### config.mk
export PLATFORM = asap7
export DESIGN_NAME = wb_slave_regfile_flat
export DESIGN_NICKNAME = d
export VERILOG_FILES = /design/src/rtl/wb_slave_regfile_if.sv /design/src/rtl/wb_slave_regfile.sv /design/src/flat_wrapper.sv
export SDC_FILE = /design/constraint.sdc
export NUM_CORES = 1
export LEC_CHECK = 0
export BUFFER_PORTS_ARGS = -buffer_cell BUFx4_ASAP7_75t_R
export CAP_MARGIN = 20
export CORE_MARGIN = 1.2
export CORE_UTILIZATION = 35
export CORNER = TC
export DETAILED_ROUTE_END_ITERATION = 8
export PLACE_DENSITY = 0.71
export SYNTH_ARGS = -nofsm -noshare
export SYNTH_HDL_FRONTEND = slang
export SYNTH_SLANG_ARGS = --single-unit
### constraint.sdc
# times in ps, capacitances in fF
create_clock -name clk_i -period 528 [get_ports clk_i]
set_input_delay 26.4 -clock clk_i [delete_from_list [all_inputs] [get_ports clk_i]]
set_output_delay 26.4 -clock clk_i [all_outputs]
set_load 1 [all_outputs]
### src/rtl/wb_slave_regfile_if.sv
// Wishbone B4 classic bus bundle between a master and the register-file slave.
interface wb_slave_regfile_if #(
  parameter int ADDR_WIDTH = 16,
  parameter int DATA_WIDTH = 32
);
  logic [ADDR_WIDTH-1:0] adr_i;
  logic [DATA_WIDTH-1:0] dat_i;
  logic [DATA_WIDTH-1:0] dat_o;
  logic [7:0]            sel_i;
  logic                  we_i;
  logic                  stb_i;
  logic                  cyc_i;
  logic                  ack_o;
  logic                  err_o;

  modport slave (
    input  adr_i, dat_i, sel_i, we_i, stb_i, cyc_i,
    output dat_o, ack_o, err_o
  );

  modport master (
    output adr_i, dat_i, sel_i, we_i, stb_i, cyc_i,
    input  dat_o, ack_o, err_o
  );
endinterface

### src/rtl/wb_slave_regfile.sv
// Wishbone B4 classic slave register file with granule selects, read-only
// status registers fed from hw_i, per-register write strobes and error
// termination for out-of-range or read-only writes.
module wb_slave_regfile #(
  parameter int                    ADDR_WIDTH  = 16,
  parameter int                    DATA_WIDTH  = 32,
  parameter int                    GRANULE     = 8,
  parameter int                    NUM_REGS    = 4,
  parameter logic [NUM_REGS-1:0]   RO_MASK     = '0,
  parameter logic [DATA_WIDTH-1:0] RESET_VALUE = '0
) (
  input  logic                           clk_i,
  input  logic                           rst_i,
  wb_slave_regfile_if.slave              wb,
  input  logic [NUM_REGS*DATA_WIDTH-1:0] hw_i,
  output logic [NUM_REGS*DATA_WIDTH-1:0] regs_o,
  output logic [NUM_REGS-1:0]            wr_stb_o
);

  localparam int NG    = DATA_WIDTH / GRANULE;
  localparam int IDX_W = (NUM_REGS > 1) ? $clog2(NUM_REGS) : 1;
  // One extra bit so NUM_REGS itself is always representable in the compare.
  localparam logic [ADDR_WIDTH:0] LP_NUM = (ADDR_WIDTH+1)'(NUM_REGS);

  typedef enum logic [1:0] {S_IDLE, S_PROCESS, S_WAIT} state_t;

  state_t                r_state;
  logic                  r_ack;
  logic                  r_err;
  logic [DATA_WIDTH-1:0] r_dat;
  logic [NUM_REGS-1:0]   r_wr_stb;
  logic [DATA_WIDTH-1:0] r_regs [NUM_REGS];

  logic                  w_oob;
  logic [IDX_W-1:0]      w_idx;
  logic                  w_invalid;
  logic                  w_write;
  logic [DATA_WIDTH-1:0] w_src;
  logic [DATA_WIDTH-1:0] w_lane_mask;
  logic                  w_unused_sel;

  // Full-width address compare: any high address bit set is out of range.
  assign w_oob     = ({1'b0, wb.adr_i} >= LP_NUM);
  assign w_idx     = wb.adr_i[IDX_W-1:0];
  assign w_invalid = w_oob | (wb.we_i & RO_MASK[w_idx]);
  assign w_write   = (r_state == S_PROCESS) & wb.cyc_i & wb.we_i & ~w_invalid;
  assign w_src     = RO_MASK[w_idx] ? hw_i[w_idx*DATA_WIDTH +: DATA_WIDTH] : r_regs[w_idx];

  // Select bits beyond the number of granules are deliberately ignored.
  assign w_unused_sel = ^wb.sel_i;

  // Expand granule selects into a bit mask over the data word.
  always_comb begin
    w_lane_mask = '0;
    for (int g = 0; g < NG; g++) begin
      w_lane_mask[g*GRANULE +: GRANULE] = {GRANULE{wb.sel_i[g]}};
    end
  end

  // Bus FSM: sample the access in PROCESS, hold termination until stb drops.
  always_ff @(posedge clk_i) begin
    if (!rst_i) begin
      r_state  <= S_IDLE;
      r_ack    <= 1'b0;
      r_err    <= 1'b0;
      r_dat    <= '0;
      r_wr_stb <= '0;
    end else begin
      r_wr_stb <= '0;
      case (r_state)
        S_IDLE: begin
          if (wb.cyc_i && wb.stb_i) r_state <= S_PROCESS;
        end
        S_PROCESS: begin
          if (!wb.cyc_i) begin
            r_state <= S_IDLE;
          end else begin
            r_state <= S_WAIT;
            if (w_invalid) begin
              r_err <= 1'b1;
            end else begin
              r_ack <= 1'b1;
              if (wb.we_i) r_wr_stb <= NUM_REGS'(1) << w_idx;
              else         r_dat    <= w_src & w_lane_mask;
            end
          end
        end
        S_WAIT: begin
          if (!wb.stb_i) begin
            r_ack   <= 1'b0;
            r_err   <= 1'b0;
            r_state <= S_IDLE;
          end
        end
        default: r_state <= S_IDLE;
      endcase
    end
  end

  // Register storage: granule-masked update on a valid write in PROCESS.
  always_ff @(posedge clk_i) begin
    if (!rst_i) begin
      for (int n = 0; n < NUM_REGS; n++) r_regs[n] <= RESET_VALUE;
    end else if (w_write) begin
      r_regs[w_idx] <= (r_regs[w_idx] & ~w_lane_mask) | (wb.dat_i & w_lane_mask);
    end
  end

  // Read-only slices of regs_o are forced to zero.
  for (genvar n = 0; n < NUM_REGS; n++) begin : g_regs_o
    assign regs_o[n*DATA_WIDTH +: DATA_WIDTH] = RO_MASK[n] ? '0 : r_regs[n];
  end

  assign wr_stb_o  = r_wr_stb;
  assign wb.dat_o  = r_dat;
  assign wb.ack_o  = wb.stb_i & r_ack;
  assign wb.err_o  = wb.stb_i & r_err;

endmodule

### src/flat_wrapper.sv
// flat-port wrapper written by rule: the top's interface ports become plain ports
module wb_slave_regfile_flat 
#(
  parameter int                    ADDR_WIDTH  = 16,
  parameter int                    DATA_WIDTH  = 32,
  parameter int                    GRANULE     = 8,
  parameter int                    NUM_REGS    = 4,
  parameter logic [NUM_REGS-1:0]   RO_MASK     = '0,
  parameter logic [DATA_WIDTH-1:0] RESET_VALUE = '0
)
  (clk_i, rst_i, hw_i, regs_o, wr_stb_o, wb_adr_i, wb_dat_i, wb_sel_i, wb_we_i, wb_stb_i, wb_cyc_i, wb_dat_o, wb_ack_o, wb_err_o);
  wb_slave_regfile_if #(.ADDR_WIDTH(ADDR_WIDTH), .DATA_WIDTH(DATA_WIDTH)) wb_i ();
  input  logic clk_i;
  input  logic rst_i;
  input  logic [NUM_REGS*DATA_WIDTH-1:0] hw_i;
  output logic [NUM_REGS*DATA_WIDTH-1:0] regs_o;
  output logic [NUM_REGS-1:0] wr_stb_o;
  input wire logic [$bits(wb_i.adr_i)-1:0] wb_adr_i;
  input wire logic [$bits(wb_i.dat_i)-1:0] wb_dat_i;
  input wire logic [$bits(wb_i.sel_i)-1:0] wb_sel_i;
  input wire logic [$bits(wb_i.we_i)-1:0] wb_we_i;
  input wire logic [$bits(wb_i.stb_i)-1:0] wb_stb_i;
  input wire logic [$bits(wb_i.cyc_i)-1:0] wb_cyc_i;
  output wire logic [$bits(wb_i.dat_o)-1:0] wb_dat_o;
  output wire logic [$bits(wb_i.ack_o)-1:0] wb_ack_o;
  output wire logic [$bits(wb_i.err_o)-1:0] wb_err_o;
  assign wb_i.adr_i = wb_adr_i;
  assign wb_i.dat_i = wb_dat_i;
  assign wb_i.sel_i = wb_sel_i;
  assign wb_i.we_i = wb_we_i;
  assign wb_i.stb_i = wb_stb_i;
  assign wb_i.cyc_i = wb_cyc_i;
  assign wb_dat_o = wb_i.dat_o;
  assign wb_ack_o = wb_i.ack_o;
  assign wb_err_o = wb_i.err_o;
  wb_slave_regfile #(.ADDR_WIDTH(ADDR_WIDTH), .DATA_WIDTH(DATA_WIDTH), .GRANULE(GRANULE), .NUM_REGS(NUM_REGS), .RO_MASK(RO_MASK), .RESET_VALUE(RESET_VALUE)) u_core (.clk_i(clk_i), .rst_i(rst_i), .wb(wb_i), .hw_i(hw_i), .regs_o(regs_o), .wr_stb_o(wr_stb_o));
endmodule
==> summary.md <==
| Metric | Value |
|---|---|
| Status | finished, final reports clean |
| CORE AREA | 340 um^2 |
| VDD IR max | 0.00222 V |
| Drt initial violations | 170 |
| Max frequency | 2.75 GHz |
| IO Pins | 355 |
| HPWL after DPL | 2130 um |
| Power Density | 5240 mW/mm^2 |
| Power Total | 786 uW |
| Worst setup margin | 165 ps |
| Worst Path Max Fanout | 17 |
| Row count | 68 |
| DR vias/cell | 7.03 |
| Pre-CTS setup slack | 132 ps |
| # port buffers | 222 |
| CP required | 599 ps |
| TritonRoute pass-1 iters | 4 |
| Max cap viols | 0 |
| Die Wd | 21.0 um |
| CP Class | reg -> reg |
| Commonest cells post-synth | INVx1, DFFHQNx1, AND3x1 |
| Share of layout cells above drive strength 1 | 42.1% |
| Worst-path cell chain | NAND2x1, OR4x1, OR4x2, NOR2x1, BUFx6f, AO21x2 |
| Max-slew headroom | 22.7% |
| Post-Syn Nets | 1,224 |
| Via count | 9,764 |
| Total gr overflow | 0 |
| Main area contributors after synthesis | DFFHQNx1, AND3x1, AO21x2 |
| Clock Skews | 5.79 ps |
| CTS Root Cell | BUFx4 |
| Crit start category | register |
| Xor and xnor fraction of the mapped netlist area | 0% |
| Worst-Skew Late Latency | 86 ps |
| Bufs and invs on worst path | 1 |
| Hold Startpoint | wb_dat_i[10] |
| Vias in the first global route | 8,797 |
| Clock edge transition at the registers on the reported setup and hold paths | 16 ps |
| Synth Cell Area | 121 um^2 |
| Max stage delay on crit path | 69 ps |
| ANT nets after route | 0 |
| Die Y | 21.0 um |
| Hold buffer count at cts | 31 |
| Ys async rst share | 0% |
| Simple-Gate Fraction of Synth Area | 21.0% |
| Hold Path Class | in -> reg |
| Non-Filler Instances | 1,389 |
| Compound-gate portion of the synthesized area | 25.4% |
| Area leader, netlist | DFFHQNx1 |
| CP Launch Point | u_core.r_state[1] |
| Most common cell in the netlist | INVx1 |
| Fin. Hold Viols | 0 |
| Filler cells | 1,738 |
| # setup viols final | 0 |
| Syn-to-layout area delta | 24.0% |
| Routed length per placed instance | 2.29 um |
| Fin crit share | 68.8% |
| Clk sinks | 168 |
| CTS tree | done |
| WL final | 3190 um |
| Main combinational cell family by area after synthesis | compound AO/OA/AOI/OAI gates |
| Largest net degree at the start of global routing | 134 |
| Nets | 1,429 |
| #FFs+latches synth | 168 |
| LEAKAGE | 171 nW |
| Avg Inst Size Synth | 0.117 um^2 |
| Adder-cell share of the synthesized area | 0% |
| Family with the most delay on the worst path | simple AND/OR/NAND/NOR gates |
| DRC Markers | 0 |
| CTS Buffer Depth | 2 |
| Main synth FF type | DFFHQNx1 |
| RePlAce Congestion | 0.538 |
| Number of distinct library cells after synthesis | 24 |
| Initial core utilization | 35.6% |
| Die ar. | 441 um^2 |
| Critical Path Sink Type | register |
| Max Slew Vio Count | 0 |
| Seq/Total Area, Yosys | 40.5% |
| Post-cts resize count | 0 |
| N_diodes | 0 |
| Reg-to-Reg Start | u_core.r_state[1] |
| Setup repair bufs after CTS | 0 |
| CTS Buf Count | 17 |
| H-tree depth | 4 |
| First-pass GRT wire length | 4740 um |
| Yosys top cell area share | 40.5% |
| Fin crit period | 363 ps |
| YS warnings | 1 |
| Slowest-stage cell, CP | NOR2x1 |
| RSZ-0062 raised after global routing | false |
| Worst slew pin tran | 248 ps |
| Critical Path AT | 434 ps |
| Layout Utilization | 44.2% |
| GR Util All Layers | 8.57% |
| Syn Inst Count | 1,035 |
| Placed cells | 1,322 |
| Total negative setup slack | 0 ps |
==> placed cells by master (no fill, tap or decap) <==
cell,n
AND2x2,4
AND3x1,133
AND4x1,1
AND5x1,1
AO21x1,71
AO21x2,90
AO22x1,2
AO22x2,31
AO32x1,1
BUFx10,17
BUFx2,36
BUFx24,2
BUFx3,5
BUFx4,223
BUFx4f,2
BUFx6f,6
DFFHQNx1,168
INVx1,206
INVx3,8
INVx5,1
NAND2x1,65
NOR2x1,68
NOR3x1,2
OA211x2,32
OA21x2,66
OR3x1,3
OR4x1,3
OR4x2,2
OR5x1,1
OR5x2,3
==> area by class of cell <==
cell class | count | area (um^2) | area share, %
multi-input cells | 579 | 56.2 | 37.5
flip-flops and latches | 168 | 49.0 | 32.6
repair buffers | 268 | 26.5 | 17.7
inverters | 206 | 9.01 | 6.00
clock buffers | 23 | 4.75 | 3.17
well taps | 136 | 3.97 | 2.64
clock inverters | 9 | 0.685 | 0.456
==> worst reg2reg max path, stage by stage, from the launching register on <==
cell and delay (ps):
DFFHQNx1 64, NAND2x1 20, OR4x1 61, OR4x2 56, NOR2x1 69, BUFx6f 50, AO21x2 31
==> final timing paths <==
kind | endpoint | slack [ps] | depth (start not counted)
setup / recovery | u_core.r_regs[2][27] | 165 | 6
hold reg to reg | u_core.r_regs[3][14] | 69 | 2
hold / removal | u_core.r_regs[3][10] | 5 | 5
setup reg to reg | u_core.r_regs[2][27] | 165 | 6
==> cell families after synthesis <==
| logic type | Yosys count |
|---|---|
| AO/OA/AOI/OAI | 293 |
| buffers and inverters | 288 |
| flip-flops | 168 |
| AND/OR/NAND/NOR | 286 |
==> flip-flops by register name (all words and copies together), names as in the netlist <==
register	cells
u_core.r_regs	128
u_core.r_err	1
u_core.r_ack	1
u_core.r_state	2
u_core.wb.dat_o	32
u_core.wr_stb_o	4
==> stage by stage <==
| step | cell area (um^2) | hold WS, ps |
|---|---|---|
| after floorplan | 121 | 36.0 |
| after global placement | 142 | 62.5 |
| after detailed placement | 142 | 62.7 |
| after global routing | 150 | 0.872 |
| after CTS | 150 | 0.240 |
| final | 150 | 5.38 |
==> power by group <==
part           internal [mW]  total [mW]  leakage [nW]  switching, mW
sequential             0.377       0.377          36.7       0.000241
combinational         0.0276      0.0624           126         0.0347
clock                  0.193       0.346          7.85          0.153
==> layer usage <==
metal	share of wire [%]	wire length, um	track usage (%)	vias to the layer above
M7	0	0	0	-
M5	3.0	95	1.90	0
M3	47	1490	16.9	630
M6	0	0	0	0
M4	9.9	316	3.00	125
M1	-	-	-	3763
M2	40	1290	19.8	5246
No activity file was read; power rests on OpenSTA's default activity.
